This design was run with a modified .lib file in place of the original IHP SG13G2 PDK's. Gate delays, capacitances and power were changed (see the excerpt below), so these are not the results of the original IHP SG13G2. The PDK's .lef, .gds and wire RC files are unchanged.

==> src/rtl/fetch_pc_unit_pkg.sv <==
// rtl/fetch_pc_unit_pkg.sv - shared ISA constants and PC types for the fetch stage
package fetch_pc_unit_pkg;

  localparam int PC_W     = 16;
  localparam int INSTR_W  = 16;
  localparam int OPCODE_W = 4;
  localparam int FUNCT_W  = 3;

  typedef logic [PC_W-1:0] pc_t;

  localparam pc_t PC_RESET_DEFAULT = 16'h0000;

  localparam logic [OPCODE_W-1:0] OP_ALU   = 4'b0000;
  localparam logic [OPCODE_W-1:0] OP_JTYPE = 4'b0001;
  localparam logic [OPCODE_W-1:0] OP_LW    = 4'b0100;
  localparam logic [OPCODE_W-1:0] OP_SW    = 4'b0101;
  localparam logic [OPCODE_W-1:0] OP_BEQ   = 4'b0110;
  localparam logic [OPCODE_W-1:0] OP_FOR   = 4'b1000;

  typedef enum logic [FUNCT_W-1:0] {
    JF_JMP  = 3'b000,
    JF_CALL = 3'b001,
    JF_RET  = 3'b010
  } jfunct_e;

endpackage

==> src/rtl/fetch_pc_unit_if.sv <==
// rtl/fetch_pc_unit_if.sv - fetch stage bundle: imem address/stall, redirect inputs, ID-side outputs
interface fetch_pc_unit_if;
  import fetch_pc_unit_pkg::*;

  pc_t         imem_addr;
  logic        imem_stall;
  logic        stall_in;
  logic        br_taken;
  pc_t         br_target;
  logic        jmp_en;
  logic        call_en;
  logic        ret_en;
  pc_t         jmp_target;
  pc_t         ret_fallback;
  pc_t         id_pc;
  pc_t         id_pc_plus1;
  logic        id_valid;
  logic        ras_empty;
  logic [15:0] kill_count;

  modport master (
    output imem_addr, imem_stall, id_pc, id_pc_plus1, id_valid, ras_empty, kill_count,
    input  stall_in, br_taken, br_target, jmp_en, call_en, ret_en, jmp_target, ret_fallback
  );

  modport slave (
    input  imem_addr, imem_stall, id_pc, id_pc_plus1, id_valid, ras_empty, kill_count,
    output stall_in, br_taken, br_target, jmp_en, call_en, ret_en, jmp_target, ret_fallback
  );

endinterface

==> src/rtl/fetch_pc_unit_ras_stack.sv <==
// rtl/fetch_pc_unit_ras_stack.sv - circular return-address stack; a push when full overwrites the oldest entry
module ras_stack
  import fetch_pc_unit_pkg::*;
#(
  parameter int DEPTH = 4
) (
  input  logic clk,
  input  logic reset,
  input  logic push,
  input  logic pop,
  input  pc_t  push_data,
  output pc_t  top,
  output logic empty
);

  localparam int PTR_W = $clog2(DEPTH);
  localparam logic [PTR_W:0] FULL_COUNT = (PTR_W + 1)'(DEPTH);

  logic [PTR_W-1:0] ptr;
  logic [PTR_W:0]   count;
  pc_t              mem [DEPTH];

  assign empty = (count == '0);
  // ptr points at the next free slot, so the newest entry sits just below it
  assign top   = mem[ptr - PTR_W'(1)];

  always_ff @(posedge clk) begin
    if (!reset) begin
      ptr   <= '0;
      count <= '0;
    end else if (push) begin
      ptr <= ptr + PTR_W'(1);
      if (count != FULL_COUNT) count <= count + (PTR_W + 1)'(1);
    end else if (pop && !empty) begin
      ptr   <= ptr - PTR_W'(1);
      count <= count - (PTR_W + 1)'(1);
    end
  end

  always_ff @(posedge clk) begin
    if (reset && push) mem[ptr] <= push_data;
  end

endmodule

==> src/rtl/fetch_pc_unit.sv <==
// rtl/fetch_pc_unit.sv - fetch stage: PC register, redirect selection, wrong-path kill and ID PC/valid tracking
module fetch_pc_unit
  import fetch_pc_unit_pkg::*;
#(
  parameter pc_t RESET_PC  = PC_RESET_DEFAULT,
  parameter int  RAS_DEPTH = 4
) (
  input logic               clk,
  input logic               reset,
  fetch_pc_unit_if.master   bus
);

  pc_t         pc_q;
  pc_t         id_pc;
  logic        id_valid;
  logic [15:0] kill_count;
  pc_t         next_target;
  pc_t         ras_top;
  logic        ras_empty;
  logic        id_redirect;
  logic        redirect;
  logic        ras_push;
  logic        ras_pop;

  // a taken branch squashes the ID instruction, so its RAS side effect is dropped too
  assign id_redirect = bus.jmp_en | bus.call_en | bus.ret_en;
  assign redirect    = bus.br_taken | id_redirect;
  assign ras_push    = bus.call_en & ~bus.br_taken;
  assign ras_pop     = bus.ret_en & ~bus.br_taken;

  always_comb begin
    next_target = pc_q + 16'd1;
    if (bus.br_taken)                  next_target = bus.br_target;
    else if (bus.jmp_en | bus.call_en) next_target = bus.jmp_target;
    else if (bus.ret_en)               next_target = ras_empty ? bus.ret_fallback : ras_top;
  end

  ras_stack #(
    .DEPTH (RAS_DEPTH)
  ) u_ras (
    .clk       (clk),
    .reset     (reset),
    .push      (ras_push),
    .pop       (ras_pop),
    .push_data (id_pc + 16'd1),
    .top       (ras_top),
    .empty     (ras_empty)
  );

  always_ff @(posedge clk) begin
    if (!reset) begin
      pc_q       <= RESET_PC;
      id_pc      <= '0;
      id_valid   <= 1'b0;
      kill_count <= '0;
    end else if (redirect) begin
      pc_q       <= next_target;
      id_pc      <= pc_q;
      id_valid   <= 1'b0;
      kill_count <= kill_count + 16'd1;
    end else if (!bus.stall_in) begin
      pc_q     <= pc_q + 16'd1;
      id_pc    <= pc_q;
      id_valid <= 1'b1;
    end
  end

  assign bus.imem_addr   = pc_q;
  assign bus.imem_stall  = bus.stall_in & ~redirect;
  assign bus.id_pc       = id_pc;
  assign bus.id_pc_plus1 = id_pc + 16'd1;
  assign bus.id_valid    = id_valid;
  assign bus.ras_empty   = ras_empty;
  assign bus.kill_count  = kill_count;

endmodule

==> src/flat_wrapper.sv <==
// flat-port wrapper written by rule: the top's interface ports become plain ports
module fetch_pc_unit_flat import fetch_pc_unit_pkg::*;
#(
  parameter pc_t RESET_PC  = PC_RESET_DEFAULT,
  parameter int  RAS_DEPTH = 4
)
  (clk, reset, bus_imem_addr, bus_imem_stall, bus_id_pc, bus_id_pc_plus1, bus_id_valid, bus_ras_empty, bus_kill_count, bus_stall_in, bus_br_taken, bus_br_target, bus_jmp_en, bus_call_en, bus_ret_en, bus_jmp_target, bus_ret_fallback);
  fetch_pc_unit_if bus_i ();
  input logic clk;
  input logic reset;
  output wire logic [$bits(bus_i.imem_addr)-1:0] bus_imem_addr;
  output wire logic [$bits(bus_i.imem_stall)-1:0] bus_imem_stall;
  output wire logic [$bits(bus_i.id_pc)-1:0] bus_id_pc;
  output wire logic [$bits(bus_i.id_pc_plus1)-1:0] bus_id_pc_plus1;
  output wire logic [$bits(bus_i.id_valid)-1:0] bus_id_valid;
  output wire logic [$bits(bus_i.ras_empty)-1:0] bus_ras_empty;
  output wire logic [$bits(bus_i.kill_count)-1:0] bus_kill_count;
  input wire logic [$bits(bus_i.stall_in)-1:0] bus_stall_in;
  input wire logic [$bits(bus_i.br_taken)-1:0] bus_br_taken;
  input wire logic [$bits(bus_i.br_target)-1:0] bus_br_target;
  input wire logic [$bits(bus_i.jmp_en)-1:0] bus_jmp_en;
  input wire logic [$bits(bus_i.call_en)-1:0] bus_call_en;
  input wire logic [$bits(bus_i.ret_en)-1:0] bus_ret_en;
  input wire logic [$bits(bus_i.jmp_target)-1:0] bus_jmp_target;
  input wire logic [$bits(bus_i.ret_fallback)-1:0] bus_ret_fallback;
  assign bus_imem_addr = bus_i.imem_addr;
  assign bus_imem_stall = bus_i.imem_stall;
  assign bus_id_pc = bus_i.id_pc;
  assign bus_id_pc_plus1 = bus_i.id_pc_plus1;
  assign bus_id_valid = bus_i.id_valid;
  assign bus_ras_empty = bus_i.ras_empty;
  assign bus_kill_count = bus_i.kill_count;
  assign bus_i.stall_in = bus_stall_in;
  assign bus_i.br_taken = bus_br_taken;
  assign bus_i.br_target = bus_br_target;
  assign bus_i.jmp_en = bus_jmp_en;
  assign bus_i.call_en = bus_call_en;
  assign bus_i.ret_en = bus_ret_en;
  assign bus_i.jmp_target = bus_jmp_target;
  assign bus_i.ret_fallback = bus_ret_fallback;
  fetch_pc_unit #(.RESET_PC(RESET_PC), .RAS_DEPTH(RAS_DEPTH)) u_core (.clk(clk), .reset(reset), .bus(bus_i));
endmodule
==> config.mk <==
export PLATFORM = ihp-sg13g2
export DESIGN_NAME = fetch_pc_unit_flat
export DESIGN_NICKNAME = d
export VERILOG_FILES = /design/src/rtl/fetch_pc_unit_pkg.sv /design/src/rtl/fetch_pc_unit_if.sv /design/src/rtl/fetch_pc_unit_ras_stack.sv /design/src/rtl/fetch_pc_unit.sv /design/src/flat_wrapper.sv
export SDC_FILE = /design/constraint.sdc
export NUM_CORES = 1
export LEC_CHECK = 0
export ABC_CLOCK_PERIOD_IN_PS = 6160
export BUFFER_PORTS_ARGS = -buffer_cell sg13g2_buf_2
export CAP_MARGIN = 0
export CORE_MARGIN = 20
export CORE_UTILIZATION = 60
export CTS_CLUSTER_SIZE = 7
export DETAILED_ROUTE_END_ITERATION = 6
export LIB_FILES = /design/modified/sg13g2_stdcell_typ_1p20V_25C.lib
export PLACE_DENSITY = 0.82
export SYNTH_ARGS = -nofsm -noshare
export SYNTH_HDL_FRONTEND = slang
export SYNTH_HIERARCHICAL = 1
export SYNTH_SLANG_ARGS = --single-unit
==> constraint.sdc <==
create_clock -name clk -period 6.16 [get_ports clk]
set_input_delay 0.924 -clock clk [delete_from_list [all_inputs] [get_ports clk]]
set_output_delay 0.924 -clock clk [all_outputs]
set_load 0.01 [all_outputs]
==> ihp-sg13g2_excerpts/config.mk <==
# Some lines of ihp-sg13g2/config.mk
# A value set with ?= is a default, which the design's own settings replace.
export DONT_USE_CELLS += \
sg13g2_lgcp_1 \
sg13g2_sighold \
sg13g2_slgcp_1 \
sg13g2_dfrbp_2
export CORE_MARGIN ?= 17.5
export PLACE_DENSITY ?= 0.65
export MIN_ROUTING_LAYER    ?= Metal2
export MAX_ROUTING_LAYER    ?= Metal5
==> ihp-sg13g2_excerpts/tech.lef <==
# Some lines of ihp-sg13g2/lef/sg13g2_tech.lef
LAYER Metal1
  TYPE ROUTING ;
  DIRECTION HORIZONTAL ;
  PITCH 0.42 ;
  WIDTH 0.16 ;
END Metal1
LAYER Metal2
  TYPE ROUTING ;
  DIRECTION VERTICAL ;
  PITCH 0.48 ;
  WIDTH 0.20 ;
END Metal2
LAYER Metal3
  TYPE ROUTING ;
  DIRECTION HORIZONTAL ;
  PITCH 0.42 ;
  WIDTH 0.20 ;
END Metal3
LAYER Metal4
  TYPE ROUTING ;
  DIRECTION VERTICAL ;
  PITCH 0.48 ;
  WIDTH 0.20 ;
END Metal4
LAYER Metal5
  TYPE ROUTING ;
  DIRECTION HORIZONTAL ;
  PITCH 0.42 ;
  WIDTH 0.20 ;
END Metal5
# Some lines of ihp-sg13g2/lef/sg13g2_stdcell.lef
SITE CoreSite
  CLASS CORE ;
  SIZE 0.48 BY 3.78 ;
END CoreSite
==> ihp-sg13g2_excerpts/setRC.tcl <==
# Some lines of ihp-sg13g2/setRC.tcl
# Resistance in kohm and capacitance in pF, per um of wire. Final timing uses extracted values instead.
set_layer_rc -layer Metal2 -resistance 2.53519E-03 -capacitance 1.69121E-04
set_layer_rc -layer Metal3 -resistance 1.54329E-03 -capacitance 1.82832E-04
set_layer_rc -layer Metal4 -resistance 6.31424E-04 -capacitance 1.66454E-04
set_layer_rc -layer Metal5 -resistance 6.84051E-04 -capacitance 8.57431E-05
set_wire_rc -signal -resistance 2.07259E-03 -capacitance 1.73072E-04
set_wire_rc -clock -resistance 2.48603E-03 -capacitance 1.44812E-04
==> ihp-sg13g2_excerpts/modified/cells.lib <==
/* modified .lib: these are not the original PDK's values */
/* Excerpt of the modified library that the flow read. Cells: for some kinds of gate, the type with
   the most instances after synthesis (run 1). It also covers part of the worst setup path after
   synthesis (run 1). Delay tables are given for some arcs of that path, cut to the rows and columns
   near its slews and loads. Where several tables fit an arc's edges, the slowest sets its delay;
   tables that set no delay on this path are left out. Further tables are examples, with their first
   few index points only. Everything else is left out. */
/* /design/modified/sg13g2_stdcell_typ_1p20V_25C.lib (modified) */
library (sg13g2_stdcell_typ_1p20V_25C) {
  delay_model : table_lookup;
  capacitive_load_unit (1,pf);
  leakage_power_unit : "1pW";
  time_unit : "1ns";
  voltage_unit : "1V";
  nom_voltage : 1.2;
  power_lut_template (POWER_7x7ds1) {
    variable_1 : input_transition_time;
    variable_2 : total_output_net_capacitance;
  }
  lu_table_template (TIMING_DELAY_7x7ds1) {
    variable_1 : input_net_transition;
    variable_2 : total_output_net_capacitance;
  }
  power_lut_template (passive_POWER_7x1ds1) {
    variable_1 : input_transition_time;
  }
  cell (sg13g2_a21oi_1) {
    area : 9.072;
    cell_leakage_power : 151.11;
    pin (Y) {
      direction : "output";
      function : "!((A1*A2)+B1)";
      timing () {
        related_pin : "A1";
        timing_sense : negative_unate;
        timing_type : combinational;
        cell_rise (TIMING_DELAY_7x7ds1) {
          index_1 ("0.0186, 0.0966");
          index_2 ("0.001, 0.0234, 0.039");
          values ( \
            "0.0562922, 0.214444, 0.322483", \
            "0.0871774, 0.253394, 0.361943" \
          );
        }
      }
    }
    pin (A1) {
      direction : "input";
      capacitance : 0.00340573;
    }
    pin (A2) {
      direction : "input";
      capacitance : 0.00344592;
    }
    pin (B1) {
      direction : "input";
      capacitance : 0.00325247;
    }
  }
  cell (sg13g2_and4_1) {
    area : 14.5152;
    cell_leakage_power : 261.283;
    pin (X) {
      direction : "output";
      function : "(A*B*C*D)";
      timing () {
        related_pin : "A";
        timing_sense : positive_unate;
        timing_type : combinational;
        cell_rise (TIMING_DELAY_7x7ds1) {
          index_1 ("0.0186, 0.0966, 0.174");
          index_2 ("0.001, 0.0234, 0.039");
          values ( \
            "0.138815, 0.239913, 0.295506", \
            "0.175509, 0.277444, 0.332938", \
            "0.205478, 0.308532, 0.364396" \
          );
        }
      }
    }
    pin (A) {
      direction : "input";
      capacitance : 0.00187212;
    }
    pin (B) {
      direction : "input";
      capacitance : 0.00197167;
    }
    pin (C) {
      direction : "input";
      capacitance : 0.00196804;
    }
    pin (D) {
      direction : "input";
      capacitance : 0.00197433;
    }
  }
  cell (sg13g2_buf_1) {
    area : 7.2576;
    cell_leakage_power : 124.658;
    pin (X) {
      direction : "output";
      function : "A";
    }
    pin (A) {
      direction : "input";
      capacitance : 0.00194652;
    }
  }
  cell (sg13g2_buf_4) {
    area : 14.5152;
    pin (X) {
      direction : "output";
      function : "A";
      timing () {
        related_pin : "A";
        timing_sense : positive_unate;
        timing_type : combinational;
        cell_fall (TIMING_DELAY_7x7ds1) {
          index_1 ("0.0186, 0.0966, 0.174");
          index_2 ("0.001, 0.0936");
          values ( \
            "0.110527, 0.224163", \
            "0.176726, 0.292147", \
            "0.220409, 0.339523" \
          );
        }
      }
    }
    pin (A) {
      direction : "input";
      capacitance : 0.00318385;
    }
  }
  cell (sg13g2_dfrbpq_1) {
    area : 48.9888;
    cell_leakage_power : 510.516;
    pin (Q) {
      direction : "output";
      function : "IQ";
      timing () {
        related_pin : "CLK";
        timing_sense : non_unate;
        timing_type : rising_edge;
        cell_rise (TIMING_DELAY_7x7ds1) {
          index_1 ("0.0186, 0.0966, 0.174");
          index_2 ("0.001, 0.0234, 0.039");
          values ( \
            "0.271983, 0.385507, 0.460877", \
            "0.337356, 0.451881, 0.527453", \
            "0.38202, 0.496335, 0.571888" \
          );
        }
      }
    }
    pin (CLK) {
      direction : "input";
      capacitance : 0.00227114;
      internal_power () {
        rise_power (passive_POWER_7x1ds1) {
          index_1 ("0.0186, 0.0966");
          values ( \
            "0.00806416, 0.00778216" \
          );
        }
      }
    }
    pin (D) {
      direction : "input";
      capacitance : 0.00116409;
    }
    pin (RESET_B) {
      direction : "input";
      capacitance : 0.00417106;
    }
    ff (IQ,IQN) {
      clear : "RESET_B'";
      clocked_on : "CLK";
      next_state : "D";
    }
  }
  cell (sg13g2_inv_1) {
    area : 5.4432;
    cell_leakage_power : 73.0837;
    pin (Y) {
      direction : "output";
      function : "!(A)";
      timing () {
        related_pin : "A";
        timing_sense : negative_unate;
        timing_type : combinational;
        cell_rise (TIMING_DELAY_7x7ds1) {
          index_1 ("0.0186, 0.0966, 0.174");
          index_2 ("0.001, 0.0234, 0.039");
          values ( \
            "0.0347543, 0.143476, 0.216552", \
            "0.0673184, 0.215271, 0.291258", \
            "0.0835862, 0.272141, 0.356991" \
          );
        }
      }
    }
    pin (A) {
      direction : "input";
      capacitance : 0.00235131;
    }
  }
  cell (sg13g2_mux2_1) {
    area : 18.144;
    cell_leakage_power : 485.288;
    pin (X) {
      direction : "output";
      function : "(!S*A0)+(S*A1)";
      timing () {
        related_pin : "S";
        timing_sense : negative_unate;
        timing_type : combinational;
        when : "(A0 * !A1)";
        cell_fall (TIMING_DELAY_7x7ds1) {
          index_1 ("0.0186, 0.0966");
          index_2 ("0.001, 0.0234");
          values ( \
            "0.245334, 0.362291", \
            "0.304426, 0.421255" \
          );
        }
      }
      internal_power () {
        related_pin : "S";
        rise_power (POWER_7x7ds1) {
          index_1 ("0.0186, 0.0966, 0.174");
          index_2 ("0.001, 0.0234, 0.039");
          values ( \
            "0.00907677, 0.00945737, 0.00948487", \
            "0.00898543, 0.00934673, 0.00940513", \
            "0.00895423, 0.00924473, 0.00930633" \
          );
        }
      }
    }
    pin (A0) {
      direction : "input";
      capacitance : 0.00236347;
    }
    pin (A1) {
      direction : "input";
      capacitance : 0.00245192;
    }
    pin (S) {
      direction : "input";
      capacitance : 0.00429276;
    }
  }
  cell (sg13g2_nand2_1) {
    area : 7.2576;
    cell_leakage_power : 87.7452;
    pin (Y) {
      direction : "output";
      function : "!(A*B)";
      internal_power () {
        related_pin : "B";
        rise_power (POWER_7x7ds1) {
          index_1 ("0.0186, 0.0966, 0.174");
          index_2 ("0.001, 0.0234");
          values ( \
            "0.00149616, 0.00160932", \
            "0.00137915, 0.00150491", \
            "0.00146838, 0.00145761" \
          );
        }
      }
    }
    pin (A) {
      direction : "input";
      capacitance : 0.00331882;
    }
    pin (B) {
      direction : "input";
      capacitance : 0.00342484;
    }
  }
  cell (sg13g2_nand3_1) {
    area : 9.072;
    pin (Y) {
      direction : "output";
      function : "!(A*B*C)";
      timing () {
        related_pin : "B";
        timing_sense : negative_unate;
        timing_type : combinational;
        cell_fall (TIMING_DELAY_7x7ds1) {
          index_1 ("0.0966, 0.174, 0.3294");
          index_2 ("0.001, 0.0234");
          values ( \
            "0.154637, 0.434977", \
            "0.188052, 0.496491", \
            "0.233107, 0.601628" \
          );
        }
      }
    }
    pin (A) {
      direction : "input";
      capacitance : 0.00331174;
    }
    pin (B) {
      direction : "input";
      capacitance : 0.00346091;
    }
    pin (C) {
      direction : "input";
      capacitance : 0.00342605;
    }
  }
  cell (sg13g2_nor2_1) {
    area : 7.2576;
    cell_leakage_power : 174.139;
    pin (Y) {
      direction : "output";
      function : "!(A+B)";
    }
    pin (A) {
      direction : "input";
      capacitance : 0.00246295;
    }
    pin (B) {
      direction : "input";
      capacitance : 0.00236444;
    }
  }
  cell (sg13g2_nor2_2) {
    area : 10.8864;
    pin (Y) {
      direction : "output";
      function : "!(A+B)";
      timing () {
        related_pin : "B";
        timing_sense : negative_unate;
        timing_type : combinational;
        cell_rise (TIMING_DELAY_7x7ds1) {
          index_1 ("0.174, 0.3294");
          index_2 ("0.0234, 0.039");
          values ( \
            "0.234339, 0.308016", \
            "0.297246, 0.386696" \
          );
        }
      }
    }
    pin (A) {
      direction : "input";
      capacitance : 0.00470069;
    }
    pin (B) {
      direction : "input";
      capacitance : 0.0045395;
    }
  }
  cell (sg13g2_nor2b_1) {
    area : 9.072;
    pin (Y) {
      direction : "output";
      function : "!(A+!B_N)";
      timing () {
        related_pin : "A";
        timing_sense : negative_unate;
        timing_type : combinational;
        cell_rise (TIMING_DELAY_7x7ds1) {
          index_1 ("0.174, 0.3294");
          index_2 ("0.001, 0.0234");
          values ( \
            "0.102394, 0.343363", \
            "0.126843, 0.427735" \
          );
        }
      }
    }
    pin (A) {
      direction : "input";
      capacitance : 0.00236802;
    }
    pin (B_N) {
      direction : "input";
      capacitance : 0.0018354;
    }
  }
  cell (sg13g2_o21ai_1) {
    area : 9.072;
    cell_leakage_power : 144.37;
    pin (Y) {
      direction : "output";
      function : "!((A1+A2)*B1)";
      timing () {
        related_pin : "A1";
        timing_sense : negative_unate;
        timing_type : combinational;
        cell_rise (TIMING_DELAY_7x7ds1) {
          index_1 ("0.0186, 0.0966");
          index_2 ("0.001, 0.0234");
          values ( \
            "0.113631, 0.380166", \
            "0.162092, 0.435254" \
          );
        }
      }
    }
    pin (A1) {
      direction : "input";
      capacitance : 0.00279839;
    }
    pin (A2) {
      direction : "input";
      capacitance : 0.0027727;
    }
    pin (B1) {
      direction : "input";
      capacitance : 0.00266399;
    }
  }
  cell (sg13g2_or2_1) {
    area : 9.072;
    cell_leakage_power : 113.746;
    pin (X) {
      direction : "output";
      function : "(A+B)";
      timing () {
        related_pin : "A";
        timing_sense : positive_unate;
        timing_type : combinational;
        cell_rise (TIMING_DELAY_7x7ds1) {
          index_1 ("0.0186, 0.0966");
          index_2 ("0.001, 0.0234, 0.039");
          values ( \
            "0.0930051, 0.201863, 0.273527", \
            "0.154325, 0.264046, 0.335798" \
          );
        }
      }
    }
    pin (A) {
      direction : "input";
      capacitance : 0.00291312;
    }
    pin (B) {
      direction : "input";
      capacitance : 0.0027106;
    }
  }
  cell (sg13g2_tiehi) {
    area : 7.2576;
    cell_leakage_power : 85.3572;
    pin (L_HI) {
      direction : "output";
      function : "1";
    }
  }
  cell (sg13g2_xnor2_1) {
    area : 14.5152;
    cell_leakage_power : 257.092;
    pin (Y) {
      direction : "output";
      function : "!(A^B)";
      timing () {
        related_pin : "A";
        timing_sense : non_unate;
        timing_type : combinational;
        cell_rise (TIMING_DELAY_7x7ds1) {
          index_1 ("0.0186, 0.0966");
          index_2 ("0.001, 0.0234, 0.039");
          values ( \
            "0.0984569, 0.337411, 0.500188", \
            "0.148307, 0.395635, 0.559071" \
          );
        }
      }
    }
    pin (A) {
      direction : "input";
      capacitance : 0.00601532;
    }
    pin (B) {
      direction : "input";
      capacitance : 0.00544449;
    }
  }
}
The following results are with the modified .lib, not the original.
; ---- Cells and area after synthesis (run 1), for the excerpt's cell types
[synth_cells_by_type]
columns = lib_cell, count, total_area_um2
row1 = dfrbpq_1, 118, 5780.7
row2 = mux2_1, 76, 1378.9
row3 = nand2_1, 57, 413.7
row4 = a21oi_1, 44, 399.2
row5 = o21ai_1, 44, 399.2
row6 = nor2_1, 36, 261.3
row7 = buf_1, 31, 225.0
row8 = nand3_1, 21, 190.5
row9 = xnor2_1, 20, 290.3
row10 = inv_1, 18, 98.0
row11 = and4_1, 10, 145.2
row12 = buf_4, 4, 58.1
row13 = or2_1, 4, 36.3
row14 = nor2b_1, 3, 27.2
row15 = nor2_2, 2, 21.8
row16 = tiehi, 2, 14.5
row17 = types not in the excerpt (19), 140, 2182.6
row18 = total, 630, 11922.3

; ---- Worst setup path after synthesis (run 1), arc by arc
; No wires, ideal clock.
[synth_path_start]
kind = input -> register
input_arrival_ns = 0.9240
[synth_path_arcs]
columns = lib_cell, arc, edge_in_out, in_slew_ns, load_pF, cell_delay_ns, t_out_ns
row1 = buf_4, A to X, fall to fall, 0.0000, 0.0271, 0.1266, 1.0506
row2 = buf_1, A to X, fall to fall, 0.0616, 0.0310, 0.2546, 1.3052
row3 = buf_1, A to X, fall to fall, 0.1819, 0.0297, 0.3170, 1.6222
row4 = nor2b_1, A to Y, fall to rise, 0.1772, 0.0124, 0.2263, 1.8485
row5 = nand3_1, B to Y, rise to fall, 0.2045, 0.0071, 0.2837, 2.1322
row6 = nor2_2, B to Y, fall to rise, 0.2073, 0.0335, 0.2976, 2.4298
row7 = buf_8, A to X, rise to rise, 0.2614, 0.0433, 0.2764, 2.7062
row8 = mux2_1, S to X, rise to fall, 0.0798, 0.0012, 0.2926, 2.9988
[synth_capture]
arrival_ns = 2.9988
t_required_ns = 5.9195
path_slack_ns = 2.9208

The following results are with the modified .lib, not the original.
==> results of run 1 <==
==> state kept, by name, indices dropped and copies added (netlist names) <==
name,flops
u_core/bus.kill_count,16
u_core/bus.id_valid,1
u_core/u_ras/count,3
u_core/bus.imem_addr,16
u_core/u_ras/mem,64
u_core/bus.id_pc,16
u_core/u_ras/ptr,2
==> area by class of cell <==
class / instances / area share, %
clock buffer: 49 / 9.98
clock inverter: 10 / 0.361
tie: 118 / 5.68
timing repair buffer: 169 / 9.60
sequential: 118 / 38.4
inverter: 18 / 0.650
multi-input combinational: 431 / 35.4
==> synth_stat cells (all sizes together) (13+ instances only) <==
| cell | instances | share of area [%] |
|---|---|---|
| mux2 | 76 | 12 |
| xnor2 | 20 | 2.4 |
| nand4 | 13 | 1.2 |
| buf | 61 | 5.9 |
| nand2 | 58 | 3.6 |
| nor3 | 15 | 1.3 |
| xor2 | 19 | 2.3 |
| dfrbpq | 118 | 48 |
| nor2 | 38 | 2.4 |
| a21oi | 44 | 3.3 |
| mux4 | 16 | 5.1 |
| o21ai | 44 | 3.3 |
| nand3 | 21 | 1.6 |
| inv | 18 | 0.82 |
==> placed cells by master, fill, tap and decap left out, types with 13 or more instances in the layout <==
cell type and instances:
sg13g2_nand2_1 57, sg13g2_nand3_1 21, sg13g2_buf_1 48, sg13g2_xnor2_1 20, sg13g2_nor3_1 13, sg13g2_inv_1 28, sg13g2_o21ai_1 44, sg13g2_nand4_1 13
sg13g2_mux4_1 16, sg13g2_mux2_1 76, sg13g2_a21oi_1 44, sg13g2_tiehi 118, sg13g2_buf_8 33, sg13g2_xor2_1 19, sg13g2_dfrbpq_1 118, sg13g2_buf_16 16
sg13g2_buf_2 121, sg13g2_nor2_1 36
==> power by group <==
part	internal, uW	total (uW)	switching [uW]
Combinational	82.4	166	83.1
Sequential	806	838	31.7
Clock	856	1130	273
Total	1740	2130	387
==> stage by stage <==
step	cells	instance area [sq um]	hold slack, ns
floorplan	746	12800	0.527
global placement	854	13500	0.552
detailed placement	854	13500	0.566
CTS	913	15100	0.587
global route	913	15100	0.583
finish	913	15100	0.586
==> cell families (layout without fill, tap and decap cells) <==
| kind of cell | count (synthesis) | in the layout | share of synthesized area, % |
|---|---|---|---|
| mux | 92 | 92 | 16.7 |
| other cells | 2 | 118 | 0.122 |
| simple gates | 194 | 194 | 14.6 |
| compound gates | 106 | 106 | 8.70 |
| buf+inv | 79 | 246 | 6.70 |
| xor+xnor | 39 | 39 | 4.75 |
| flops | 118 | 118 | 48.5 |
==> layer usage <==
layer / track usage (%) / wire (um) / vias to the layer above
Metal1: - / - / 2766
Metal2: 30.1 / 14100 / 2733
Metal3: 17.0 / 11800 / 333
Metal4: 0.643 / 2110 / 6
Metal5: 0 / 40 / -
==> critical path: stages, from the launching register on <==
cell and delay, ns:
sg13g2_dfrbpq_1 0.46, sg13g2_nand4_1 0.71, sg13g2_nor2_2 0.41, sg13g2_nand4_1 0.51, sg13g2_xnor2_1 0.70, sg13g2_buf_2 0.39
==> final timing paths <==
check | slack, ns | startpoint | end | depth (start not counted)
min | 0.59 | u_core/u_ras/mem[3][14]$_DFFE_PP_ | u_core/u_ras/mem[3][14]$_DFFE_PP_ | 1
min reg2reg | 0.59 | u_core/u_ras/mem[3][14]$_DFFE_PP_ | u_core/u_ras/mem[3][14]$_DFFE_PP_ | 1
max | 1.37 | u_core/bus.id_pc[0]$_SDFFE_PN0P_ | bus_id_pc_plus1[12] | 5
max reg2reg | 2.55 | u_core/u_ras/ptr[1]$_SDFFE_PN0P_ | u_core/bus.imem_addr[2]$_SDFFE_PN0P_ | 9
==> out/qor.log, run 1 <==
[status] outcome complete, but fails checks
[status] violated checks fanout limit
[yosys] number of distinct library cell variants in the gate-level netlist after synthesis 35
[sta] Peak Freq 209 MHz
[grt] pin count of the biggest net entering global routing 17
[die] area of the die 32700 sq um
[worst_hold_path] kind of path behind the tightest hold check register to register
[sta] setup repair after global routing missed its margin no
[sta] final number of hold-violating endpoints 0
[sta] measured slew at the worst slew-check pin 0.721 ns
[finish] fill count 676
[yosys] sequential area share after synthesis 48.5%
[route] via density per instance 6.39
[grt] number of global-route vias before repair 5745
[grt] GRT Resource Usage Total 11.5%
[setup_path] Worst Path Max Fanout 7
[sta] tightest slew margin relative to the limit 71.3%
[finish] sequential cell area 5780 sq um
[setup_path] Critical Path AT 3.87 ns
[yosys] number of warnings issued by yosys 5
[grt] antenna violations before repair 0
[yosys] area of the mapped netlist 11900 sq um
[finish] final core utilization 78.7%
[clock_network] Clock Latency Late Sink 0.68 ns
[setup_path] endpoint class of the critical path primary output
[finish] ratio of cells with drive above 1 in the final layout 19.2%
[die] IO Pins 122
[pwr] Pwr per Cell Area 141 nW/um^2
[route] number of design rule violations left after detail routing 0
[clock_network] CTS Buffer Depth 3
[clock_network] post-CTS setup buffer count 0
[route] final antenna-violating net count 0
[yosys] Post-synth top flop sg13g2_dfrbpq_1
[sta] TNS Setup 0 ns
[finish] area of combinational cells with multiple inputs 5330 sq um
[yosys] post-synthesis instance total 630
[route] vias after detailed routing 5838
[clock_network] CTS buffer count 49
[place] post-place setup slack 2.28 ns
[sta] skew final 0.00975 ns
[die] Cell Rows 36
[clock_network] CTS hold repair buffers 0
[route] Detailed Route Iter0 Violations 483
[job] maxcap violations 0
[setup_path] Setup Crit Path Kind register to primary output
[finish] Ant. Diodes 0
[route] total length of routed wires 28000 um
[yosys] Synth Register Bits 118
[die] floorplan die height 181 um
[die] starting density of the core 62.3%
[sta] Final min period 4.79 ns
[sta] post-route fraction of the period consumed by the critical path 77.8%
[clock_network] Clock H-tree levels 5
[pwr] static power due to leakage 0.519 uW
[place] total half-perimeter wirelength after legalization and detailed placement 20300 um
[finish] Area growth syn-to-layout 26.4%
[place] GPL Wtd Cong 0.597
[setup_path] Data required, critical path 5.24 ns
[sta] Setup-failing EPs final 0
[die] floorplan core area 19100 sq um
[clock_network] CTS Root Buffer Type sg13g2_buf_8
[clock_network] number of clock sinks 118
[route] mean routed wirelength per cell 30.7 um
[sta] final worst setup slack 1.37 ns
[grt] first-pass GRT wire length 42700 um
[setup_path] sort of element at the start of the critical path register
[sta] Final Max Tran Viols 0
[clock_network] CTS clock-pin slew for the worst setup and hold paths 0.04 ns
[pwr] peak ir drop on the vdd network 2.93 mV
[route] Initial DRT Pass Iterations 5
[die] Die X 181 um
[pwr] total design power 2130 uW
[yosys] post-synthesis area per instance 18.9 sq um
[finish] fin nets 960
[clock_network] clock tree from TritonCTS done
[place] Port Buf Inserts 121
[clock_network] count of instances resized after the clock tree is built 0
[grt] total gr overflow 0
[die] well-tap cell count 0
[sta] number of max-fanout violations in the final report 1
Note: power is estimated with default switching activity, not from simulation.
==> run 2, diff against run 1 <==
--- a/config.mk
+++ b/config.mk
@@ -5,15 +5,15 @@
 export SDC_FILE = /design/constraint.sdc
 export NUM_CORES = 1
 export LEC_CHECK = 0
-export ABC_CLOCK_PERIOD_IN_PS = 6160
+export ABC_CLOCK_PERIOD_IN_PS = 4600
 export BUFFER_PORTS_ARGS = -buffer_cell sg13g2_buf_2
 export CAP_MARGIN = 0
 export CORE_MARGIN = 20
-export CORE_UTILIZATION = 60
+export CORE_UTILIZATION = 57
 export CTS_CLUSTER_SIZE = 7
 export DETAILED_ROUTE_END_ITERATION = 6
 export LIB_FILES = /design/modified/sg13g2_stdcell_typ_1p20V_25C.lib
-export PLACE_DENSITY = 0.82
+export PLACE_DENSITY = 0.78
 export SYNTH_ARGS = -nofsm -noshare
 export SYNTH_HDL_FRONTEND = slang
 export SYNTH_HIERARCHICAL = 1
==> constraint.sdc (replaced) <==
create_clock -name clk -period 4.6 [get_ports clk]
set_input_delay 0.69 -clock clk [delete_from_list [all_inputs] [get_ports clk]]
set_output_delay 0.69 -clock clk [all_outputs]
set_load 0.01 [all_outputs]
The following results are with the modified .lib, not the original.
==> run 2 against run 1 <==
Net effect: clock power up 34%; worst setup slack worse by 0.84 ns; core utilization is 3.8 points lower; critical path type unchanged; combinational power rose by 31%; largest cell class unchanged; critical endpoint is now bus_id_pc_plus1[13]; worst hold slack got worse by 0.21 ns; first-iteration DRC count shrank 12%; clock-buffer cell count unchanged; routed wire length decreased by 4.7%; cell area up 0.11%; clock skew shrank 0.00055 ns; power increased by 34%; global-route usage decreased by 1.0 points; the flow still finishes with violations (fanout limit).
==> out/qor.log, run 2 (synthesis results as in run 1) <==
[job] maxcap violations 0 [unchanged]
[route] Detailed Route Iter0 Violations 425 [-12%]
[route] mean routed wirelength per cell 29.2 um [-4.9%]
[sta] Setup-failing EPs final 0 [unchanged]
[pwr] Logic pwr share 7.6% [-0.2 points]
[grt] first-pass GRT wire length 40400 um [-5.5%]
[die] IO Pins 122 [unchanged]
[route] Initial DRT Pass Iterations 5 [unchanged]
[finish] Final Instance Count excl. Fillers 915 [+0.22%]
[sta] Peak Freq 246 MHz
[sta] number of max-fanout violations in the final report 1 [unchanged]
[clock_network] count of instances resized after the clock tree is built 0 [unchanged]
[route] final antenna-violating net count 0 [unchanged]
[grt] total gr overflow 0 [unchanged]
[finish] fin nets 962 [+0.21%]
[clock_network] clock tree from TritonCTS done
[sta] tightest slew margin relative to the limit 77.9% [+6.7 points]
[sta] post-route fraction of the period consumed by the critical path 88.4%
[clock_network] Clock H-tree levels 5 [unchanged]
[finish] Ant. Diodes 0 [unchanged]
[finish] ratio of cells with drive above 1 in the final layout 19.2% [+0.067 points]
[setup_path] reg-to-reg critical path endpoint u_core/bus.imem_addr[8]$_SDFFE_PN0P_
[setup_path] setup slack of the most critical reg-to-reg path 1.49 ns [-1.06 ns]
[worst_hold_path] kind of path behind the tightest hold check primary input to register
[worst_hold_path] beginning of the worst hold path bus_br_target[7]
[pwr] peak ir drop on the vdd network 3.63 mV [+24%]
[sta] Final min period 4.07 ns
[setup_path] endpoint class of the critical path primary output
[die] starting density of the core 59.2% [-3.1 points]
[setup_path] Critical Path AT 3.38 ns [-0.49 ns]
[place] Port Buf Inserts 121 [unchanged]
[pwr] static power due to leakage 0.586 uW [+13%]
[clock_network] number of clock sinks 118 [unchanged]
[route] number of design rule violations left after detail routing 0 [unchanged]
[sta] TNS Setup 0 ns [unchanged]
[pwr] Cell Int Power 2330 uW [+34%]
[route] via density per instance 6.14 [-4.0%]
[finish] Largest Register u_core/u_ras/mem
[grt] antenna violations before repair 0 [unchanged]
[setup_path] Worst Path Max Fanout 7 [unchanged]
[sta] measured slew at the worst slew-check pin 0.553 ns [-0.168 ns]
[clock_network] CTS buffer count 49 [unchanged]
[grt] pin count of the biggest net entering global routing 17 [unchanged]
[route] total length of routed wires 26700 um [-4.7%]
[setup_path] Reg2Reg Launch Point u_core/u_ras/count[2]$_SDFFE_PN0P_
[finish] commonest cells after routing, fill and taps aside sg13g2_buf_2, sg13g2_dfrbpq_1, sg13g2_tiehi
[status] outcome complete, but fails checks
[die] floorplan die height 185 um [+2.0%]
[setup_path] Data required, critical path 3.91 ns [-1.33 ns]
[grt] GRT Resource Usage Total 10.5% [-1.0 points]
[clock_network] Clock Latency Late Sink 0.68 ns [about the same]
[sta] final number of hold-violating endpoints 0 [unchanged]
[route] vias after detailed routing 5616 [-3.8%]
[place] total half-perimeter wirelength after legalization and detailed placement 20300 um [+0.19%]
[status] violated checks fanout limit
[place] GPL Wtd Cong 0.523 [-12%]
[finish] Area growth syn-to-layout 26.5%
[place] post-place setup slack 1.01 ns [-1.27 ns]
[finish] final core utilization 74.9% [-3.8 points]
[pwr] Switch Pwr 512 uW [+32%]
[sta] setup repair after global routing missed its margin no
[worst_hold_path] worst hold path cell count 3 [+2]
[grt] number of global-route vias before repair 5727 [-0.31%]
[pwr] sequential share of power 39.3% [about the same]
[pwr] switching share of power 18.0% [-0.19 points]
[pwr] Pwr per Cell Area 189 nW/um^2 [+33%]
[die] Die X 185 um [+2.0%]
[finish] leading cell type in the layout, fill and taps excluded sg13g2_buf_2
[sta] final worst setup slack 0.534 ns [-0.836 ns]
[setup_path] Setup Crit Path Kind register to primary output
[sta] Final Max Tran Viols 0 [unchanged]
[setup_path] sort of element at the start of the critical path register
[clock_network] CTS Root Buffer Type sg13g2_buf_8
[place] Placed Cells incl. Taps 854 [unchanged]
[worst_hold_path] endpoint with the worst hold slack u_core/bus.imem_addr[7]$_SDFFE_PN0P_
[clock_network] CTS clock-pin slew for the worst setup and hold paths 0.04 ns [about the same]
[finish] flip-flop count of the largest register after layout 64 [unchanged]
[setup_path] cell count of the worst reg-to-reg path 9 [unchanged]
[die] Cell Rows 37 [+2.8%]
[die] floorplan core area 20100 sq um [+5.2%]
[sta] hold slack 0.374 ns [-0.212 ns]
[sta] skew final 0.00920 ns [-0.000546 ns]
[die] area of the die 34100 sq um [+4.1%]
[setup_path] Worst Setup SP u_core/bus.id_pc[0]$_SDFFE_PN0P_
[die] well-tap cell count 0 [unchanged]
[clock_network] CTS Buffer Depth 3 [unchanged]
[pwr] Clk network pwr share 53.1% [+0.2 points]
run 2: cell count changes in the layout (fill, tap and decap cells not counted), sizes merged:
cell / previous run / this run
buf: 218 / 220
run 2: per-layer routing:
layer   wire length [um]  GRT usage, %  vias up
Metal5                 0             0        -
Metal4              1230        0.0666        0
Metal3             11800          16.3      228
Metal2             13700          26.9     2611
Metal1                 -             -     2777
run 2: worst max-delay path, stage by stage (launching register included):
cell             delay [ns]
sg13g2_dfrbpq_1        0.45
sg13g2_nand4_1         0.30
sg13g2_buf_2           0.28
sg13g2_nor2_2          0.22
sg13g2_nand4_1         0.45
sg13g2_or2_1           0.33
sg13g2_xnor2_1         0.35
sg13g2_buf_2           0.32
run 2: worst max path at each step:
stage                                             end  slack [ns]  cells past startpoint
floorplan           u_core/u_ras/mem[2][14]$_DFFE_PP_        1.59                      8
global placement                  bus_id_pc_plus1[13]        1.14                      6
detailed placement                bus_id_pc_plus1[13]        1.01                      6
CTS                               bus_id_pc_plus1[13]        0.23                      6
global route                      bus_id_pc_plus1[13]        0.22                      6
finish                            bus_id_pc_plus1[13]        0.53                      7
run 2: power groups by stage:
stage / registers, uW / logic (uW) / clock network [uW]
detailed placement: 1130 / 212 / 0
floorplan: 1110 / 151 / 0
global route: 1120 / 238 / 1570
global placement: 1130 / 207 / 0
finish: 1120 / 217 / 1510
CTS: 1120 / 215 / 1520
run 2: repair_timing:
action                                  CTS  global route
setup buffers                             0             2
hold buffers                              0             0
endpoints found under the setup margin    0             2
run 2: layout make-up:
class                           instances  area (sq um)
Tie cell                              118           856
Timing Repair Buffer                  171          1460
Clock inverter                         10          54.4
Clock buffer                           49          1500
Fill cell                             839          5050
Multi-Input combinational cell        431          5330
Sequential cell                       118          5780
Inverter                               18          98.0
run 2: per-stage QoR:
step           total power, uW  area (sq um)
6_report                  2850         15100
5_1_grt                   2930         15100
4_1_cts                   2850         15100
3_5_place_dp              1340         13500
3_3_place_gp              1330         13500
2_1_floorplan             1270         12800
==> run 3, diff against run 2 <==
--- a/config.mk
+++ b/config.mk
@@ -5,15 +5,16 @@
 export SDC_FILE = /design/constraint.sdc
 export NUM_CORES = 1
 export LEC_CHECK = 0
-export ABC_CLOCK_PERIOD_IN_PS = 4600
+export ABC_CLOCK_PERIOD_IN_PS = 4800
 export BUFFER_PORTS_ARGS = -buffer_cell sg13g2_buf_2
 export CAP_MARGIN = 0
 export CORE_MARGIN = 20
-export CORE_UTILIZATION = 57
+export CORE_UTILIZATION = 60
 export CTS_CLUSTER_SIZE = 7
 export DETAILED_ROUTE_END_ITERATION = 6
 export LIB_FILES = /design/modified/sg13g2_stdcell_typ_1p20V_25C.lib
-export PLACE_DENSITY = 0.78
+export MAX_ROUTING_LAYER = Metal4
+export PLACE_DENSITY = 0.82
 export SYNTH_ARGS = -nofsm -noshare
 export SYNTH_HDL_FRONTEND = slang
 export SYNTH_HIERARCHICAL = 1
==> constraint.sdc (replaced) <==
create_clock -name clk -period 4.8 [get_ports clk]
set_input_delay 0.24 -clock clk [delete_from_list [all_inputs] [get_ports clk]]
set_output_delay 0.24 -clock clk [all_outputs]
set_load 0.01 [all_outputs]
The following results are with the modified .lib, not the original.
==> run 3 against run 2 <==
Net effect: the run still ends with fanout limit unresolved; final cell count increased by 0.55%; sequential cell count is the same; die area decreased by 3.9%; clock power down 4%; non-clock buffer count up 5; critical path depth fell by 1; worst setup slack improved by 0.14 ns; clock skew increased by 0.0037 ns; worst hold slack got worse by 0.35 ns; power shrank 3.8%.
==> out/qor.log, run 3 (synthesis results as in run 1) <==
[finish] leading cell type in the layout, fill and taps excluded sg13g2_buf_2
[route] total length of routed wires 27700 um [+3.7%]
[sta] Setup-failing EPs final 0 [unchanged]
[clock_network] post-CTS setup buffer count 0 [unchanged]
[finish] ratio of cells with drive above 1 in the final layout 19.0% [-0.21 points]
[grt] first-pass GRT wire length 42600 um [+5.4%]
[setup_path] Worst Path Max Fanout 7 [unchanged]
[die] area of the die 32700 sq um [-3.9%]
[sta] final number of hold-violating endpoints 0 [unchanged]
[clock_network] count of instances resized after the clock tree is built 0 [unchanged]
[die] floorplan die height 181 um [-2.0%]
[sta] setup repair after global routing missed its margin no
[grt] antenna violations before repair 0 [unchanged]
[setup_path] Setup Crit Path Kind register to primary output
[place] Port Buf Inserts 121 [unchanged]
[status] violated checks fanout limit
[die] Cell Rows 36 [-2.7%]
[place] GPL Wtd Cong 0.723 [+38%]
[route] Initial DRT Pass Iterations 5 [unchanged]
[sta] number of max-fanout violations in the final report 1 [unchanged]
[sta] skew final 0.0129 ns [+0.00370 ns]
[clock_network] CTS clock-pin slew for the worst setup and hold paths 0.04 ns [about the same]
[place] DP Area 13500 sq um [about the same]
[sta] Peak Freq 242 MHz
[finish] final core utilization 79.4% [+4.5 points]
[setup_path] delay contributed by the slowest stage of the critical path 0.78 ns [+0.33 ns]
[setup_path] endpoint class of the critical path primary output
[finish] Area growth syn-to-layout 27.4%
[die] starting density of the core 62.3% [+3.1 points]
[setup_path] Cell Chain, Critical Path nand4_1 > nor2_2 > nand4_1 > or2_1 > xnor2_1 > buf_2
[finish] final standard cell area without fillers 15200 sq um [+0.71%]
[setup_path] Data required, critical path 4.56 ns [+0.65 ns]
[finish] commonest cells after routing, fill and taps aside sg13g2_buf_2, sg13g2_dfrbpq_1, sg13g2_tiehi
[finish] Largest Register u_core/u_ras/mem
[status] outcome complete, but fails checks
[setup_path] CP max-delay cell sg13g2_nand4_1
[sta] Final min period 4.13 ns
[route] number of design rule violations left after detail routing 0 [unchanged]
[grt] total gr overflow 0 [unchanged]
[die] floorplan core area 19100 sq um [-5.0%]
[route] Metal4 WL 1730 um [+41%]
[pwr] Pwr per Cell Area 180 nW/um^2 [-4.5%]
[finish] fill count 717 [-15%]
[worst_hold_path] kind of path behind the tightest hold check primary input to register
[route] mean routed wirelength per cell 30.1 um [+3.1%]
[die] IO Pins 122 [unchanged]
[clock_network] Clock H-tree levels 5 [unchanged]
[clock_network] CTS Root Buffer Type sg13g2_buf_8
[route] vias after detailed routing 5795 [+3.2%]
[pwr] peak ir drop on the vdd network 12.6 mV [+250%]
[finish] flip-flop count of the largest register after layout 64 [unchanged]
[finish] fin nets 967 [+0.52%]
[route] via density per instance 6.30 [+2.6%]
[setup_path] Critical Path AT 3.89 ns [+0.51 ns]
[clock_network] number of clock sinks 118 [unchanged]
[clock_network] Clock Latency Late Sink 0.68 ns [about the same]
[sta] tightest slew margin relative to the limit 70.2% [-7.8 points]
[sta] Final Max Tran Viols 0 [unchanged]
[route] routed wl Metal3 11900 um [+0.93%]
[setup_path] Most Frequent Cell on Critical Path sg13g2_nand4_1
[job] maxcap violations 0 [unchanged]
[route] final antenna-violating net count 0 [unchanged]
[finish] Ant. Diodes 0 [unchanged]
[route] Metal2 layer wirelength in the final routing 14100 um [+2.7%]
[die] well-tap cell count 0 [unchanged]
[die] Die X 181 um [-2.0%]
[grt] number of global-route vias before repair 5805 [+1.4%]
[pwr] static power due to leakage 0.498 uW [-15%]
[setup_path] sort of element at the start of the critical path register
[route] Detailed Route Iter0 Violations 350 [-18%]
[sta] TNS Setup 0 ns [unchanged]
[clock_network] clock tree from TritonCTS done
[grt] pin count of the biggest net entering global routing 17 [unchanged]
[clock_network] CTS Buffer Depth 3 [unchanged]
[grt] GRT Resource Usage Total 15.7% [+5.2 points]
[clock_network] CTS buffer count 49 [unchanged]
[place] total half-perimeter wirelength after legalization and detailed placement 20200 um [-0.52%]
[sta] measured slew at the worst slew-check pin 0.748 ns [+0.195 ns]
[sta] post-route fraction of the period consumed by the critical path 86.1%
run 3: cell type report:
type / instances / area [sq um] / area share (%)
clock buffer: 49 / 1500 / 9.90
clock inverter: 10 / 54.4 / 0.358
inverter: 18 / 98.0 / 0.645
multi-input combinational: 431 / 5330 / 35.1
sequential: 118 / 5780 / 38.1
tie: 118 / 856 / 5.64
timing repair buffer: 176 / 1570 / 10.3
run 3: worst paths after layout:
kind | startpoint | to | slack (ns) | cells after the start
setup / recovery | u_core/bus.id_pc[0]$_SDFFE_PN0P_ | bus_id_pc_plus1[13] | 0.67 | 6
hold reg to reg | u_core/u_ras/mem[1][2]$_DFFE_PP_ | u_core/u_ras/mem[1][2]$_DFFE_PP_ | 0.58 | 1
hold / removal | bus_jmp_target[2] | u_core/bus.imem_addr[2]$_SDFFE_PN0P_ | 0.02 | 3
setup reg to reg | u_core/bus.id_pc[0]$_SDFFE_PN0P_ | u_core/u_ras/mem[1][13]$_DFFE_PP_ | 1.35 | 6
run 3: worst max-delay path: cells and delay by family (launching register included):
kind                   cells  cell delay [ns]
AND/OR/NAND/NOR            4             1.99
flip-flops                 1             0.45
XOR/XNOR                   1             0.42
buffers and inverters      1             0.35
run 3: what timing repair did:
action,CTS,global route
endpoints found under the hold margin,6,0
endpoints found under the setup margin,0,0
hold buffers,8,0
run 3: metrics by stage:
stage | instances | hold slack (ns) | setup WS, ns | total power [uW]
final | 920 | 0.0193 | 0.669 | 2740
after global routing | 920 | 0.0266 | 0.446 | 2820
after CTS | 920 | 0.000206 | 0.741 | 2740
after detailed placement | 853 | 0.562 | 1.53 | 1290
after global placement | 853 | 0.554 | 1.70 | 1280
after floorplan | 746 | 0.440 | 2.09 | 1210
run 3: routing by layer:
| layer | vias to the layer above | track usage (%) | part of all wire [%] |
|---|---|---|---|
| Metal3 | 311 | 16.9 | 43 |
| Metal1 | 2781 | - | - |
| Metal2 | 2703 | 29.3 | 51 |
| Metal5 | - | - | 0 |
| Metal4 | 0 | 0.670 | 6.3 |
run 3: where the power goes:
| group | internal, uW | switching (uW) |
|---|---|---|
| registers | 1030 | 39.1 |
| logic | 110 | 105 |
| clock network | 1100 | 351 |
| total | 2240 | 495 |
